$ cat config.mk
export PLATFORM = ihp-sg13g2
export DESIGN_NAME = result_packer
export DESIGN_NICKNAME = d
export VERILOG_FILES = /design/src/rtl/result_packer.sv
export SDC_FILE = /design/constraint.sdc
export NUM_CORES = 1
export LEC_CHECK = 0
export BUFFER_PORTS_ARGS = -buffer_cell sg13g2_buf_2
export CORE_ASPECT_RATIO = 0.6
export CORE_MARGIN = 22
export CORE_UTILIZATION = 59
export DETAILED_ROUTE_END_ITERATION = 6
export PLACE_DENSITY_LB_ADDON = 0.12
export SYNTH_ARGS = -nofsm -noshare
export SYNTH_HDL_FRONTEND = slang
export SYNTH_SLANG_ARGS = --single-unit
$ cat constraint.sdc
create_clock -name i_clk -period 1.89 [get_ports i_clk]
set_input_delay 0.4725 -clock i_clk [delete_from_list [all_inputs] [get_ports i_clk]]
set_output_delay 0.4725 -clock i_clk [all_outputs]
set_load 0.05 [all_outputs]
$ cat src/rtl/result_packer.sv
// result_packer: buffers 24-bit compute results in a FIFO and packs them into
// 256-bit words of eight 32-bit lanes (lane 0 = bits [31:0]) for a
// valid/ready write port. A flush request emits any partially filled word,
// marked as last, and then pulses o_flush_done.
//
// Optional feature: define RESULT_PACKER_SIGN_EXT_EN to sign-extend bit 23
// of each result into lane bits [31:24]. Results are zero-extended when the
// macro is not defined.
//
// Output handshake: o_wr_valid rises only when a complete word, its lane
// mask and its last flag are loaded into the output register. Those values
// stay stable until the cycle where o_wr_valid and i_wr_ready are both high,
// and the word retires on that clock edge.
module result_packer #(
  parameter int FIFO_DEPTH   = 16,
  parameter int AFULL_MARGIN = 4
) (
  input  logic         i_clk,
  input  logic         i_reset_n,
  input  logic [23:0]  i_result_data,
  input  logic         i_result_valid,
  output logic         o_result_full,
  output logic         o_result_afull,
  input  logic         i_flush,
  output logic [255:0] o_wr_data,
  output logic [7:0]   o_wr_lane_mask,
  output logic         o_wr_valid,
  input  logic         i_wr_ready,
  output logic         o_wr_last,
  output logic         o_flush_done,
  output logic [15:0]  o_result_count,
  output logic         o_drop_err,
  output logic [1:0]   o_state
);

  localparam int AW = $clog2(FIFO_DEPTH);
  localparam logic [AW:0] DEPTH_V    = (AW+1)'(FIFO_DEPTH);
  localparam logic [AW:0] AFULL_TH_V = (AW+1)'(FIFO_DEPTH - AFULL_MARGIN);

  typedef enum logic [1:0] {
    S_IDLE  = 2'd0,
    S_PACK  = 2'd1,
    S_EMIT  = 2'd2,
    S_FLUSH = 2'd3
  } state_t;

  // Widen a raw result to a 32-bit lane.
  function automatic logic [31:0] ext_lane(input logic [23:0] d);
`ifdef RESULT_PACKER_SIGN_EXT_EN
    return {{8{d[23]}}, d};
`else
    return {8'h00, d};
`endif
  endfunction

  // FIFO storage and bookkeeping
  logic [23:0]   mem_q [FIFO_DEPTH];
  logic [AW-1:0] wr_ptr_q, rd_ptr_q;
  logic [AW:0]   occ_q;
  logic [15:0]   count_q;
  logic          drop_q;

  // Packer state
  state_t          state_q;
  logic [7:0][31:0] lanes_q;
  logic [2:0]      lane_idx_q;
  logic            flush_pend_q;
  logic [255:0]    wr_data_q;
  logic [7:0]      wr_mask_q;
  logic            wr_valid_q;
  logic            wr_last_q;
  logic            flush_done_q;

  logic        fifo_full;
  logic        fifo_empty;
  logic        push;
  logic        pop;
  logic [31:0] pop_lane;

  assign fifo_full  = (occ_q == DEPTH_V);
  assign fifo_empty = (occ_q == '0);
  // A write arriving while full is dropped even if a pop happens in the same cycle.
  assign push       = i_result_valid && !fifo_full;
  // Only the packing states consume results, and never while a word is held.
  assign pop        = !fifo_empty && !wr_valid_q &&
                      ((state_q == S_IDLE) || (state_q == S_PACK));
  assign pop_lane   = ext_lane(mem_q[rd_ptr_q]);

  // Result storage; contents need no reset because the pointers qualify them.
  always_ff @(posedge i_clk) begin
    if (push) begin
      mem_q[wr_ptr_q] <= i_result_data;
    end
  end

  // FIFO pointers, occupancy, accepted-result counter and sticky drop flag.
  always_ff @(posedge i_clk) begin
    if (!i_reset_n) begin
      wr_ptr_q <= '0;
      rd_ptr_q <= '0;
      occ_q    <= '0;
      count_q  <= '0;
      drop_q   <= 1'b0;
    end else begin
      if (push) begin
        wr_ptr_q <= wr_ptr_q + 1'b1;
        count_q  <= count_q + 16'd1;
      end
      if (pop) begin
        rd_ptr_q <= rd_ptr_q + 1'b1;
      end
      occ_q <= occ_q + {{AW{1'b0}}, push} - {{AW{1'b0}}, pop};
      if (i_result_valid && fifo_full) begin
        drop_q <= 1'b1;
      end
    end
  end

  // Packer FSM: fills lanes in FIFO order, emits full or flushed words.
  always_ff @(posedge i_clk) begin
    if (!i_reset_n) begin
      state_q      <= S_IDLE;
      lanes_q      <= '0;
      lane_idx_q   <= '0;
      flush_pend_q <= 1'b0;
      wr_data_q    <= '0;
      wr_mask_q    <= '0;
      wr_valid_q   <= 1'b0;
      wr_last_q    <= 1'b0;
      flush_done_q <= 1'b0;
    end else begin
      flush_done_q <= 1'b0;
      case (state_q)
        S_IDLE, S_PACK: begin
          if (pop) begin
            if (lane_idx_q == 3'd7) begin
              // Last lane filled: move the whole word to the output register.
              wr_data_q  <= {pop_lane, lanes_q[6:0]};
              wr_mask_q  <= 8'hFF;
              wr_last_q  <= 1'b0;
              wr_valid_q <= 1'b1;
              lanes_q    <= '0;
              lane_idx_q <= '0;
              state_q    <= S_EMIT;
            end else begin
              lanes_q[lane_idx_q] <= pop_lane;
              lane_idx_q          <= lane_idx_q + 3'd1;
              state_q             <= S_PACK;
            end
          end else if (flush_pend_q && fifo_empty && !wr_valid_q) begin
            state_q <= S_FLUSH;
          end
        end
        S_EMIT: begin
          if (i_wr_ready) begin
            wr_valid_q <= 1'b0;
            if (wr_last_q) begin
              wr_last_q    <= 1'b0;
              flush_done_q <= 1'b1;
              flush_pend_q <= 1'b0;
              state_q      <= S_IDLE;
            end else if (fifo_empty && (lane_idx_q == 3'd0)) begin
              state_q <= S_IDLE;
            end else begin
              state_q <= S_PACK;
            end
          end
        end
        S_FLUSH: begin
          if (lane_idx_q != 3'd0) begin
            wr_data_q  <= lanes_q;
            wr_mask_q  <= (8'd1 << lane_idx_q) - 8'd1;
            wr_last_q  <= 1'b1;
            wr_valid_q <= 1'b1;
            lanes_q    <= '0;
            lane_idx_q <= '0;
            state_q    <= S_EMIT;
          end else begin
            flush_done_q <= 1'b1;
            flush_pend_q <= 1'b0;
            state_q      <= S_IDLE;
          end
        end
        default: state_q <= S_IDLE;
      endcase
      // A flush request is latched last so repeated requests merge into the pending one.
      if (i_flush) begin
        flush_pend_q <= 1'b1;
      end
    end
  end

  assign o_result_full  = fifo_full;
  assign o_result_afull = (occ_q >= AFULL_TH_V);
  assign o_wr_data      = wr_data_q;
  assign o_wr_lane_mask = wr_mask_q;
  assign o_wr_valid     = wr_valid_q;
  assign o_wr_last      = wr_last_q;
  assign o_flush_done   = flush_done_q;
  assign o_result_count = count_q;
  assign o_drop_err     = drop_q;
  assign o_state        = state_q;

endmodule

# Yosys cells after proc, flatten, opt, wreduce, memory -nomap -nowiden
# Memory sizes are Yosys's and may differ from the RTL's. A register that Yosys moved wholly into a read port is not among the register bits.
# Cells that the tools add are included.
# classes
magnitude_cmp	3
div	0
shift	1
bitwise	0
addsub	7
eq_ne	13
muxes	48
n_reduce_logical	24
multipliers	0
# op_table
operator	n
256-bit two-way mux	6
256-bit case mux with 2 select lines	2
256-bit bitwise mux	1
32-bit demux with 3-bit select	1
32-bit two-way mux	1
8-bit two-way mux	3
1-bit two-way mux	17
16-bit by 1-bit adder with 16-bit output, second input constant	1
8-bit case mux with 2 select lines	1
3-bit inequality test, second input constant	4
4-bit AND reduction	3
2-bit two-way mux	5
3-bit two-way mux	3
4-bit by 1-bit adder with 4-bit output, second input constant	2
1-bit logical AND	8
4-bit two-way mux	2
2-bit inequality test, second input constant	4
1-bit by 3-bit left shift with 8-bit output, first input constant	1
8-bit by 1-bit subtractor with 8-bit output, second input constant	1
1-bit case mux with 3 select lines	2
2-bit case mux with 3 select lines	1
3-bit case mux with 2 select lines	1
3-bit nonzero test	2
5-bit by 1-bit adder with 5-bit output	1
19 further kinds	23
# word_totals
regBits	559
mem_bits_rw	384
n_memories	1
wordCells	118
romBits	0
latchBits	0
out_inout_bits	288
in_bits	29
# memory_table
name	words	width	read_ports	rd_ports_with_merged_regs	write_ports	line_no	source
mem_q	16	24	1	1	1	57	logic [23:0] mem_q [FIFO_DEPTH];

# Depth between registers and ports, before layout
# Gate-level depths: netlist (run 1).
# depth
depth_word	8
mapped_depth	11
ltp_nobuf	5

# Worst setup path before layout (run 1)
# No wires, ideal clock.
# synth_path
path_type	register to register
startpoint	register state_q[1], in the netlist o_state[1]
endpoint	register lanes_q[108] (netlist bit)
stages_incl_launch_ff	12
slack_ps	465
required_time_ps	1768
arrival_time_ps	1303
cell_sequence	dfrbpq_1 > buf_4 > and2_1 > buf_1 > buf_4 > nor4_1 > buf_2 > buf_4 > a22oi_1 > and2_1 > buf_4 > o21ai_1
# synth_between
elab_chain_len	5
elab_cells_between_ends	11
classes_between	4 x eq/ne; 1 x mux; 6 x reduce/logical
# synth_lines
element	line_no	source
from (decl)	64	state_t state_q;
from (signal assigned)	122	state_q <= S_IDLE;
from (signal assigned)	144	state_q <= S_EMIT;
from (signal assigned)	148	state_q <= S_PACK;
2-bit by 1-bit == test with 1-bit output / 2-bit logical NOT (equally long branches)	86, 133	
1-bit logical OR	86	((state_q == S_IDLE) || (state_q == S_PACK));
1-bit logical AND	85	assign pop = !fifo_empty && !wr_valid_q &&
2-bit inequality test (no line)	--	
3-bit AND reduction (no line)	--	
to (signal, indexed assignment)	146	lanes_q[lane_idx_q] <= pop_lane;
to (decl)	65	logic [7:0][31:0] lanes_q;
# Parallel ways exist; a longest one is shown, timed or not.
# A chain may end at the register's enable or synchronous reset.

# Worst setup path in the final report (run 1)
# layout_path
startpoint	register occ_q[1]
endpoint	register lanes_q[104] (netlist bit)
# layout_between
elab_chain_len	6
# layout_lines
element	line_no	source
from (decl)	59	logic [AW:0] occ_q;
from (signal assigned)	112	occ_q <= occ_q + {{AW{1'b0}}, push} - {{AW{1'b0}}, pop};
5-bit logical NOT	81	assign fifo_empty = (occ_q == '0);
1-bit logical NOT	85	
1-bit logical AND (2 in series)	85	
2-bit inequality test (no line)	--	
3-bit AND reduction (no line)	--	
# No other way between the ends.

==> results, run 1 <==
- The max-slew violation count is 0.
- The endpoint with the worst hold slack is o_wr_data[245].
- For this block, the routed nets add up to 140000 microns of wire.
- In this run, synthesis produced a sequential element count of 795.
- The gate count of the mapped netlist is 2944.
- Of the total synthesized cell area, the portion taken by AND, OR, NAND and NOR gates is 0.0889.
- The first global-routing pass estimated 208000 microns of wire.
- In the final routing, the length of wire on Metal2 measures 71900 microns.
- The actual transition at the worst max-transition pin is 0.456 ns.
- The combinational family with the most area after synthesis is multiplexers.
- The clock passes through at most 3 buffers.
- The initial standard-cell utilization of the core is 0.595.
- The setup check on the worst reg-to-reg path leaves a slack of 0.09 ns.
- The count of H-tree levels built during CTS is 4.
- After the flow finishes, the layout carries non-filler instances totaling 4238.
- The die is 476 microns wide.
- The share of the core filled with cells in the final layout is 0.717.
- The unique cell type count in the Yosys netlist is 36.
- The HPWL reported at the end of detailed placement is 110000 microns.
- The area fraction of the dominant cell type after synthesis is 0.590.
- The arrival time at the worst endpoint is 2.01 ns.
- The critical path's slowest cell is sg13g2_a21oi_1.
- The largest total area in the synthesized netlist belongs to sg13g2_dfrbpq_1.
- STA puts the critical path data required time at 2.10 ns.
- The run finished, with violations left.
- The power density over cell area is 588 mW/mm^2.
- The smallest hold slack is 0.279 ns.
- TritonCTS built the clock tree.
- The xor/xnor share of the synthesized area is 0.00550.
- The root buffer cell is sg13g2_buf_16.
- The synthesized area per cell is 22.4 sq um.
- The final setup slack of the worst path is 0.0906 ns.
- The setup-violating endpoint count in the final report is 0.
- The instance count along the most critical hold path is 2.
- The worst setup path is of the reg -> reg kind.
- The clock period could shrink to 1.80 ns.
- The initial antenna violation count is 0.
- Entering global routing, the biggest net connects 17 pins.
- The multiplexer share of the synthesized area is 0.175.
- The number of cells after detailed placement is 4100.
- The repair_antennas step left the layout with diodes totalling 0.
- The startpoint identified for the worst hold timing path is o_wr_data[245].
- Counting the fill cells in the layout gives 4579.
- The fraction of layout instances using a drive strength above 1 is 0.124.
- The number of antenna-violating nets in the routed design is 0.
- Across the routed clock network, the largest skew measured is 0.00974 ns.
- The vertical die dimension is 303 microns.
- The number of global-route vias before repair was 26248.
- The detailed-route DRC error count is 0.
- The most heavily used metal layer in global routing is Metal2.
- In the synthesized netlist the dominant register cell turns out to be sg13g2_dfrbpq_1.
- IR analysis of the VDD net gives a maximum drop of 0.0167 V.
- After clock tree synthesis, the clock-pin slew on the worst setup and hold paths is 0.02 ns.
- The most frequent cell on the critical path is sg13g2_buf_1.
- For this block, the via count after detailed routing is 24747.
- STA classifies the critical path startpoint as a register.
- The worst-case reg-to-reg path depth is 9.
- By area the synthesized netlist is led by sg13g2_dfrbpq_1 (59%), sg13g2_mux2_1 (11%), sg13g2_mux4_1 (6.5%).
- The max-fanout violation count is 1.
- The sequential cells in the finished layout cover a total of 0.0389 sq mm.
- The total area inside the core boundary comes to 0.111 sq mm.
- The completed layout was analyzed and its total power is 0.0468 W.
- After detailed routing, the Metal3 layer carries 64800 microns of wire.
- In this run the critical register-to-register path is captured at lanes_q[104].
- The area enclosed by the die boundary is 0.144 sq mm.
- The Metal4 wire length is 3120 microns.
- The critical path goes through nor4_2 -> a21oi_2 -> buf_4 -> buf_1 -> buf_1 -> a21oi_1 -> buf_2 -> nand2_1 -> o21ai_1.
- The count of endpoints failing hold in the final timing report is 0.
- Of all nets on the critical path, the largest fanout is 8.
- In the global route stage, Metal3 resource usage came out at 0.208.
- For this run, global-route usage on Metal4 was measured as 0.00170.
- Derived from the worst setup path, the maximum achievable clock frequency is 556 MHz.
- The number of sinks on the clock net is 795.
- Across the run, the number of max-cap violations was 0.
- The largest single stage delay on the critical path is 0.34 ns.
- The number of top-level design ports is 317.
- The detailed router finished its first iteration with 1195 violations.
- The worst setup path is captured at a register.
- Across every metal layer, demand over resource in global routing totals 0.123.
- The total of buffers placed on input and output ports is 252.
- Relative to the synthesized area, the layout overhead comes to 20.7%.
- The checks that failed: fanout limit.
- Tap insertion was completed with 0 tapcells.
- The Metal2 track demand over resource in global routing is 0.289.
- The average via count per standard cell is 5.84.
- The leakage power is 2530 nW.
- The TritonCTS buffer count is 117.
- Of the synthesized area, sequential elements account for 0.590.
- The worst setup slack before clock tree synthesis is -0.0137 ns.
- Measured against its own limit, the worst slew margin works out to 0.818.
- The later-pin clock latency in the skew report is 0.36 ns.
- The warning count from the yosys run is 1.
- The type of the most critical hold path is reg -> reg.
- The area used by multi-input combinational logic is 0.0220 sq mm.
- The complex-gate fraction of the synthesized area was 0.0635.
- The netlist area before placement is 0.0660 sq mm.
- The cell row count is 68.
- The final clock period utilization by the worst path is 0.952.
- The iteration count of the initial detailed-routing pass is 5.
- At the end of the flow, the number of nets in the layout was 4256.
- The startpoint of the worst-slack reg-to-reg timing path is occ_q[1].
- The congestion estimate from routability-driven global placement came to 0.522.
- After detailed routing, the average wire length per cell comes to 33.0 microns.
- The total overflow reported by the global router is 0.
## layout make-up
cell class,instances,share of cell area
inverters,35,0.00239
flip-flops and latches,795,0.489
clock buffers,130,0.0741
tie cells,859,0.0783
repair buffers,697,0.0795
multi-input cells,1722,0.276
## registers in the layout (all words and copies together), names as in the netlist, named ones only
name / count
flush_pend_q: 1
mem_q: 384
lanes_q: 168
o_state: 2
occ_q: 5
wr_ptr_q: 4
o_wr_data: 192
lane_idx_q: 3
o_result_count: 16
o_wr_lane_mask: 8
rd_ptr_q: 4
o_drop_err: 1
o_wr_valid: 1
o_wr_last: 1
o_flush_done: 1
## kinds of logic after synthesis
group / count (synthesis)
AO/OA/AOI/OAI: 448
multiplexers: 513
buffers and inverters: 425
AND/OR/NAND/NOR: 736
XOR/XNOR: 25
flip-flops: 795
other: 2
## routing by layer
layer | up-vias | share of wire
Metal1 | 12594 | -
Metal4 | 4 | 0.022
Metal3 | 493 | 0.46
Metal2 | 11656 | 0.51
Metal5 | - | 0.00083
## worst max-delay path: cells and delay by family (launching register included)
family	cells	cell delay [ns]
compound gates	3	0.55
buf+inv	4	0.53
flops	1	0.24
simple gates	2	0.35
## how the worst max path moves through the flow
stage          slack [ns]           start             to
2_1_floorplan        0.47      o_state[1]   lanes_q[108]
3_3_place_gp         0.03  i_result_valid  mem_q[14][11]
3_5_place_dp        -0.01  i_result_valid   mem_q[14][6]
4_1_cts              0.01        occ_q[0]  o_result_full
5_1_grt            -0.008        occ_q[3]    lanes_q[45]
6_report             0.09        occ_q[1]   lanes_q[104]
## synthesized netlist by cell type (3+ instances only)
| cell type | count |
|---|---|
| sg13g2_dfrbpq_1 | 795 |
| sg13g2_nand2_1 | 443 |
| sg13g2_mux2_1 | 400 |
| sg13g2_o21ai_1 | 210 |
| sg13g2_a21oi_1 | 188 |
| sg13g2_buf_1 | 172 |
| sg13g2_nand3_1 | 136 |
| sg13g2_mux4_1 | 113 |
| sg13g2_buf_4 | 95 |
| sg13g2_buf_2 | 66 |
| sg13g2_nor2_1 | 62 |
| sg13g2_buf_8 | 45 |
| sg13g2_a22oi_1 | 39 |
| sg13g2_inv_1 | 35 |
| sg13g2_and2_1 | 29 |
| sg13g2_xor2_1 | 15 |
| sg13g2_buf_16 | 12 |
| sg13g2_nand2b_1 | 12 |
| sg13g2_nor3_1 | 11 |
| sg13g2_nand4_1 | 10 |
| sg13g2_xnor2_1 | 10 |
| sg13g2_nor2b_1 | 7 |
| sg13g2_nor4_1 | 7 |
| sg13g2_or2_1 | 6 |
| sg13g2_a21o_1 | 4 |
| sg13g2_a221oi_1 | 4 |
| sg13g2_a21oi_2 | 3 |
| sg13g2_and3_1 | 3 |
| sg13g2_and4_1 | 3 |
| sg13g2_nor3_2 | 3 |
## timing repair
| item | 4_1_cts | 5_1_grt |
|---|---|---|
| setup buffers | 0 | 8 |
| resized for setup | 0 | 5 |
| endpoints found under the setup margin | 0 | 117 |
| hold buffers | 0 | 0 |
## power breakdown
part           internal, W  total, W  switching (W)
clock              0.00997    0.0150        0.00507
combinational      0.00273   0.00628        0.00355
sequential          0.0248    0.0255       0.000667
## layout by cell type, fill, tap and decap left out, drive strengths merged, types with 64 or more instances in the layout
| master | n |
|---|---|
| tiehi | 795 |
| o21ai | 210 |
| mux4 | 113 |
| dfrbpq | 795 |
| nand3 | 136 |
| a21oi | 191 |
| nand2 | 444 |
| tielo | 64 |
| buf | 827 |
| mux2 | 400 |
## through the flow
stage | setup TNS, ns | instance area, sq um
after floorplan | 0 | 72200
after global placement | 0 | 73600
after detailed placement | -0.0627 | 73600
after CTS | 0 | 79500
after global routing | -0.0155 | 79600
final | 0 | 79600
Note: power is estimated with default switching activity, not from simulation.
==> run 2, diff against run 1 <==
- CORE_UTILIZATION: 59 -> 55
- GPL_ROUTABILITY_DRIVEN: default -> 0
==> results, run 2 (synthesis gave the netlist of run 1 again) <==
- The overall routing resource usage came to 0.118 (was 0.123).
- The worst slew slack as a fraction of its limit is 0.815 (was 0.818).
- The violation count after the first detailed-route iteration was 1198 (was 1195).
- The net count of the finished layout is 4262 (was 4256).
- The critical path endpoint category was a register (unchanged).
- The count of H-tree levels built during CTS is 4 (unchanged).
- The worst setup slack before clock tree synthesis is -0.130 ns (was -0.0137 ns).
- The wire length of the first global-routing pass is 209000 microns (was 208000 microns).
- The via total after detailed routing is 24544 (was 24747).
- Violations in the final reports: fanout limit (unchanged).
- The routed wire length came to 143000 microns (was 140000 microns).
- The average via count per standard cell is 5.78 (was 5.84).
- The amount of wire on Metal3 after detailed routing is 69300 microns (was 64800 microns).
- The TritonCTS buffer count came to 117 (unchanged).
- The vertical die dimension is 312 microns (was 303 microns).
- The register with the most flip-flops is mem_q (unchanged).
- The flip-flop count of the largest register after layout is 384 (unchanged).
- The final setup slack of the worst path is 0.149 ns (was 0.0906 ns).
- The power density over cell area is 585 mW/mm^2 (was 588 mW/mm^2).
- The detailed-route DRC error count is 0 (unchanged).
- The x dimension of the die is 491 microns (was 476 microns).
- The length of routed wiring on Metal2 is 71000 microns (was 71900 microns).
- The required arrival time at the worst endpoint is 2.11 ns (was 2.10 ns).
- The instance area at placement is 0.0740 sq mm (was 0.0736 sq mm).
- The count of maximum capacitance violations is 0 (unchanged).
- The count of endpoints failing hold in the final timing report was 0 (unchanged).
- Outcome: finished with violations (unchanged).
- The area enclosed by the die boundary is 0.153 sq mm (was 0.144 sq mm).
- Most frequent cells in the layout: sg13g2_tiehi (795), sg13g2_dfrbpq_1 (794), sg13g2_nand2_1 (442) (was sg13g2_dfrbpq_1 (795), sg13g2_tiehi (795), sg13g2_nand2_1 (442)).
- The HPWL reported at the end of detailed placement is 112000 microns (was 110000 microns).
- The library cell used most frequently in the layout, excluding fill and tap cells, is sg13g2_tiehi.
- The final clock period utilization by the worst path came to 0.921 (was 0.952).
- The time the final worst path needs with I/O delays and setup is 1.74 ns (was 1.80 ns).
- The peak clock frequency supported by timing is 574 MHz (was 556 MHz).
- The setup-violating endpoint count in the final report is 0 (unchanged).
- The classification of the worst setup path was reg -> reg (unchanged).
- The max-slew violation count is 0 (unchanged).
- The iteration count of the initial detailed-routing pass is 5 (unchanged).
- The clock skew after layout is 0.0107 ns (was 0.00974 ns).
- The mean routed wirelength per cell is 33.8 microns (was 33.0 microns).
- The count of fill cells added during filler insertion is 5213 (was 4579).
- The startpoint kind of the worst setup timing path is a register (unchanged).
- The critical-path maximum fanout is 8 (unchanged).
- The max-fanout violation count is 1 (unchanged).
- The total of buffers placed on input and output ports is 252 (unchanged).
- The post-layout total power was 0.0468 W (about the same).
- The area of the placeable core came to 0.118 sq mm (was 0.111 sq mm).
- The Metal4 wire length is 2670 microns (was 3120 microns).
- The TritonCTS clock tree is built (unchanged).
- The number of antenna-violating nets in the routed design is 0 (unchanged).
- The maximum number of buffers from clock root to sink is 3 (unchanged).
- The later-pin clock latency in the skew report came to 0.35 ns (was 0.36 ns).
- The final antenna diode count is 0 (unchanged).
- The number of sinks on the clock net is 795 (unchanged).
- The actual transition at the worst max-transition pin was 0.463 ns (was 0.456 ns).
- The number of global-route vias before repair is 26083 (was 26248).
- The maximum vdd ir drop was 0.0220 V (was 0.0167 V).
- The fraction of layout instances using a drive strength above 1 is 0.132 (was 0.124).
- The total number of tap cells is 0 (unchanged).
- The root buffer cell is sg13g2_buf_16 (unchanged).
- The leakage power is 2960 nW (was 2530 nW).
- The final design instance area without fill is 0.0800 sq mm (was 0.0796 sq mm).
- The initial standard-cell utilization of the core is 0.558 (was 0.595).
- The summed negative setup slack over all endpoints is 0 ns (unchanged).
- The smallest hold slack was 0.285 ns (was 0.279 ns).
- The type of the most critical hold path is reg -> reg (unchanged).
- The pin count of the biggest net entering global routing came to 17 (unchanged).
- The post-CTS clock slew at the launch and capture registers of the worst setup and hold paths is 0.03 ns (was 0.02 ns).
- The cell row count is 70 (was 68).
- The number of buffers added to fix hold violations after cts is 0 (unchanged).
- The initial antenna violation count is 0 (unchanged).
- The total overflow reported by the global router came to 0 (unchanged).
- The number of top-level design ports is 317 (unchanged).
- The arrival time at the worst endpoint is 1.96 ns (was 2.01 ns).
- The area overhead of the layout relative to synthesis is 21.2% (was 20.7%).
[run 2: cell types whose count changed in the layout (fill, tap and decap cells not counted), sizes merged]
| cell | change |
|---|---|
| buf | +6 |
[run 2: final cells by class]
type | instances | area, sq um | share of cell area
Tie cell | 859 | 6230 | 0.0780
Sequential cell | 795 | 38900 | 0.487
Multi-Input combinational cell | 1722 | 22000 | 0.275
Timing Repair Buffer | 703 | 6690 | 0.0837
Inverter | 35 | 191 | 0.00238
Clock buffer | 130 | 5900 | 0.0737
[run 2: path summary, 6_finish.rpt]
kind / endpoint / start / cells past startpoint / slack (ns)
worst min-delay path: o_wr_data[227] / o_wr_data[227] / 2 / 0.28
worst max register to register: lanes_q[66] / register / 7 / 0.15
worst max-delay path: lanes_q[66] / register / 7 / 0.15
worst min register to register: o_wr_data[227] / o_wr_data[227] / 2 / 0.28
[run 2: power breakdown]
part	switching [W]	internal, W	total, W
registers	0.000650	0.0248	0.0255
logic	0.00353	0.00276	0.00629
clock network	0.00507	0.00997	0.0150
total	0.00925	0.0376	0.0468
[run 2: critical path, stage by stage, from the launching register on]
cell	delay, ns
sg13g2_dfrbpq_1	0.26
sg13g2_buf_1	0.29
sg13g2_buf_1	0.25
sg13g2_mux4_1	0.22
sg13g2_a22oi_1	0.19
sg13g2_and2_1	0.14
sg13g2_buf_4	0.16
sg13g2_o21ai_1	0.09
[run 2: metal layers]
| metal | up-vias | part of all wire | GRT usage |
|---|---|---|---|
| Metal3 | 434 | 0.48 | 0.209 |
| Metal1 | 12589 | - | - |
| Metal2 | 11513 | 0.50 | 0.267 |
| Metal5 | - | 0.0015 | 0.000503 |
| Metal4 | 8 | 0.019 | 0.000927 |
[run 2: repair_timing]
item	CTS	global route
setup buffers	2	9
pin swaps	2	4
cloned	0	0
resized for setup	2	7
setup endpoints to repair	25	125
endpoints found under the hold margin	0	0
[run 2: per-stage QoR]
stage	instances	util
after global routing	4244	0.676
after global placement	4097	0.625
after floorplan	3801	-
final	4244	0.676
after detailed placement	4103	0.625
after CTS	4235	0.676
==> run 3, diff against run 2 <==
- PLACE_DENSITY: default -> 0.77
- PLACE_DENSITY_LB_ADDON: 0.12 -> default
==> results, run 3 (synthesis gave the netlist of run 1 again) <==
- The count of H-tree levels built during CTS came to 4 (unchanged).
- The final cell count without fillers is 4234 (was 4244).
- The via total after detailed routing came to 24333 (was 24544).
- The sequential group share of total power came to 0.545 (was 0.544).
- The endpoint with the worst hold slack is o_wr_data[237] (was o_wr_data[227]).
- The critical-path maximum fanout was 7 (was 8).
- The HPWL reported at the end of detailed placement came to 107000 microns (was 112000 microns).
- The worst setup slack before clock tree synthesis came to -0.111 ns (was -0.130 ns).
- The wire length of the first global-routing pass was 203000 microns (was 209000 microns).
- The actual transition at the worst max-transition pin is 0.404 ns (was 0.463 ns).
- The clock share of power is 0.321 (about the same).
- The cell-internal power is 0.0376 W (about the same).
- The number of sinks on the clock net is 795 (unchanged).
- The count of endpoints failing hold in the final timing report is 0 (unchanged).
- The post-CTS clock slew at the launch and capture registers of the worst setup and hold paths is 0.02 ns (was 0.03 ns).
- The critical path endpoint category is an output pin (was register).
- The most common cell after layout, fill and taps aside is sg13g2_tiehi (unchanged).
- The detailed-route DRC error count was 0 (unchanged).
- The number of top-level design ports was 317 (unchanged).
- The cell family with the largest share of critical-path delay is simple AND/OR/NAND/NOR gates (was buffers and inverters).
- The power density over cell area was 585 mW/mm^2 (about the same).
- The count of fill cells added during filler insertion was 5171 (was 5213).
- The number of buffer and inverter instances along the worst setup path is 1 (was 3).
- The fraction of layout instances using a drive strength above 1 is 0.131 (was 0.132).
- The maximum vdd ir drop is 0.0217 V (was 0.0220 V).
- The average via count per standard cell is 5.75 (was 5.78).
- The maximum number of buffers from clock root to sink is 3 (unchanged).
- The number of cells after detailed placement is 4100 (was 4103).
- Violations in the final reports: fanout limit (unchanged).
- The number of buffers added to fix hold violations after cts is 0 (unchanged).
- The pin count of the biggest net entering global routing is 17 (unchanged).
- The max-slew violation count is 0 (unchanged).
- The type of the most critical hold path is reg -> reg (unchanged).
- The routed wire length was 138000 microns (was 143000 microns).
- Setup repair after global routing left no endpoint under its margin.
- The final clock period utilization by the worst path is 0.915 (was 0.921).
- The peak clock frequency supported by timing is 578 MHz (was 574 MHz).
- The instance count along the most critical hold path is 2 (unchanged).
- The amount of wire on Metal3 after detailed routing is 67100 microns (was 69300 microns).
- The critical path's slowest cell was sg13g2_or4_1 (was sg13g2_buf_1).
- The switching power share of the total is 0.197 (was 0.198).
- The total number of tap cells came to 0 (unchanged).
- The flip-flop count of the largest register after layout is 384 (unchanged).
- The number of antenna-violating nets in the routed design is 0 (unchanged).
- Outcome: finished with violations (unchanged).
- The share of the core filled with cells in the final layout is 0.677 (was 0.676).
- The worst slew slack as a fraction of its limit came to 0.839 (was 0.815).
- The max-fanout violation count was 1 (unchanged).
- The setup-violating endpoint count in the final report was 0 (unchanged).
- The total overflow reported by the global router came to 0 (unchanged).
- The Metal4 wire length is 2440 microns (was 2670 microns).
- The length of routed wiring on Metal2 is 68900 microns (was 71000 microns).
- Most frequent cells in the layout: sg13g2_tiehi (795), sg13g2_dfrbpq_1 (794), sg13g2_nand2_1 (443) (was sg13g2_tiehi (795), sg13g2_dfrbpq_1 (794), sg13g2_nand2_1 (442)).
- The leakage power is 2960 nW (about the same).
- The initial antenna violation count was 0 (unchanged).
- The arrival time at the worst endpoint came to 1.26 ns (was 1.96 ns).
- The cell depth of the worst setup path came to 3 (was 7).
- The final setup slack of the worst path was 0.161 ns (was 0.149 ns).
- The capturing point of the worst reg2reg path is lanes_q[167] (was lanes_q[66]).
- The number of global-route vias before repair is 25886 (was 26083).
- The worst-case register-to-register setup slack came to 0.17 ns (was 0.15 ns).
- The time the final worst path needs with I/O delays and setup was 1.73 ns (was 1.74 ns).
- The mean routed wirelength per cell was 32.7 microns (was 33.8 microns).
- The violation count after the first detailed-route iteration is 1224 (was 1198).
- The longest individual stage delay on the worst path was 0.27 ns (was 0.29 ns).
- The TritonCTS buffer count is 117 (unchanged).
- The register with the most flip-flops is mem_q (unchanged).
- The required arrival time at the worst endpoint is 1.42 ns (was 2.11 ns).
- The worst-case reg-to-reg path depth was 10 (was 7).
- The iteration count of the initial detailed-routing pass came to 5 (unchanged).
- The vertical die dimension came to 312 microns (unchanged).
- The area overhead of the layout relative to synthesis is 21.4% (was 21.2%).
- The combinational share of power is 0.135 (was 0.134).
- The TritonCTS clock tree is built (unchanged).
- The cell row count is 70 (unchanged).
- The total of buffers placed on input and output ports is 252 (unchanged).
- The area of the placeable core is 0.118 sq mm (unchanged).
- The later-pin clock latency in the skew report is 0.35 ns (about the same).
- The startpoint of the tightest hold check path is o_wr_data[237] (was o_wr_data[227]).
- The overall routing resource usage is 0.114 (was 0.118).
- The initial standard-cell utilization of the core is 0.558 (unchanged).
- The power dissipated by switching net loads is 0.00924 W (was 0.00925 W).
- The final antenna diode count is 0 (unchanged).
- The clock skew after layout is 0.0144 ns (was 0.0107 ns).
- Crit-path cells: or4_1 -> nor2_1 -> buf_2 (was buf_1 -> buf_1 -> mux4_1 -> a22oi_1 -> and2_1 -> buf_4 -> o21ai_1).
- The net count of the finished layout was 4252 (was 4262).
- The classification of the worst setup path is reg -> out (was reg -> reg).
- The area enclosed by the die boundary is 0.153 sq mm (unchanged).
- The x dimension of the die was 491 microns (unchanged).
- The count of maximum capacitance violations came to 0 (unchanged).
- The startpoint kind of the worst setup timing path was a register (unchanged).
- The root buffer cell was sg13g2_buf_16 (unchanged).
==> run 3: changes by cell type in the layout (fill, tap and decap cells not counted), moves of 2 or more <==
cell and change:
sg13g2_buf_8 +19, sg13g2_buf_4 -17, sg13g2_buf_1 -9, sg13g2_buf_2 -3, sg13g2_nor2_1 +2, sg13g2_nor2_2 -2
==> run 3: per-layer routing <==
layer,share of wire,global-route usage,vias up
Metal3,0.48,0.204,427
Metal4,0.018,0.000436,4
Metal5,0.00011,0,-
Metal1,-,-,12561
Metal2,0.50,0.257,11341
==> run 3: final cells by class <==
class	instances	area (sq um)	share of cell area
flip-flops and latches	795	38900	0.487
multi-input cells	1722	22000	0.275
repair buffers	693	6800	0.0850
tie cells	859	6230	0.0779
clock buffers	130	5900	0.0737
inverters	35	191	0.00238
==> run 3: worst register-to-register path, delay by kind of cell (launching register included) <==
family / cells / stage delay (ns)
simple gates: 1 / 0.14
buf+inv: 6 / 0.80
flops: 1 / 0.27
compound gates: 2 / 0.22
mux: 1 / 0.17
==> run 3: per-stage QoR <==
| step | total power [W] | setup TNS [ns] | cell area [sq um] | hold WS [ns] |
|---|---|---|---|---|
| after global placement | 0.0317 | 0 | 74100 | 0.272 |
| after global routing | 0.0479 | 0 | 80000 | 0.255 |
| after CTS | 0.0467 | 0 | 80000 | 0.233 |
| after detailed placement | 0.0318 | -4.48 | 74100 | 0.275 |
| final | 0.0468 | 0 | 80000 | 0.279 |
| after floorplan | 0.0301 | 0 | 72200 | 0.262 |
==> run 3: how the worst max path moves through the flow <==
stage / from / end / slack (ns)
floorplan: o_state[1] / lanes_q[108] / 0.47
global placement: occ_q[2] / o_wr_data[232] / 0.08
detailed placement: register / lanes_q[176] / -0.11
CTS: register / lanes_q[66] / 0.0001
global route: occ_q[1] / o_result_full / 0.02
finish: occ_q[1] / o_result_full / 0.16
==> run 3: power groups by stage <==
| stage | Clock (W) | Combinational (W) | Sequential (W) |
|---|---|---|---|
| finish | 0.0150 | 0.00632 | 0.0255 |
| floorplan | 0 | 0.00466 | 0.0254 |
| global placement | 0 | 0.00606 | 0.0256 |
| CTS | 0.0150 | 0.00622 | 0.0255 |
| detailed placement | 0 | 0.00614 | 0.0257 |
| global route | 0.0156 | 0.00673 | 0.0256 |
==> run 3: what timing repair did <==
action / CTS / global route
setup buffers: 2 / 2
pin swaps: 1 / 1
gates resized for setup: 2 / 2
endpoints found under the setup margin: 99 / 67
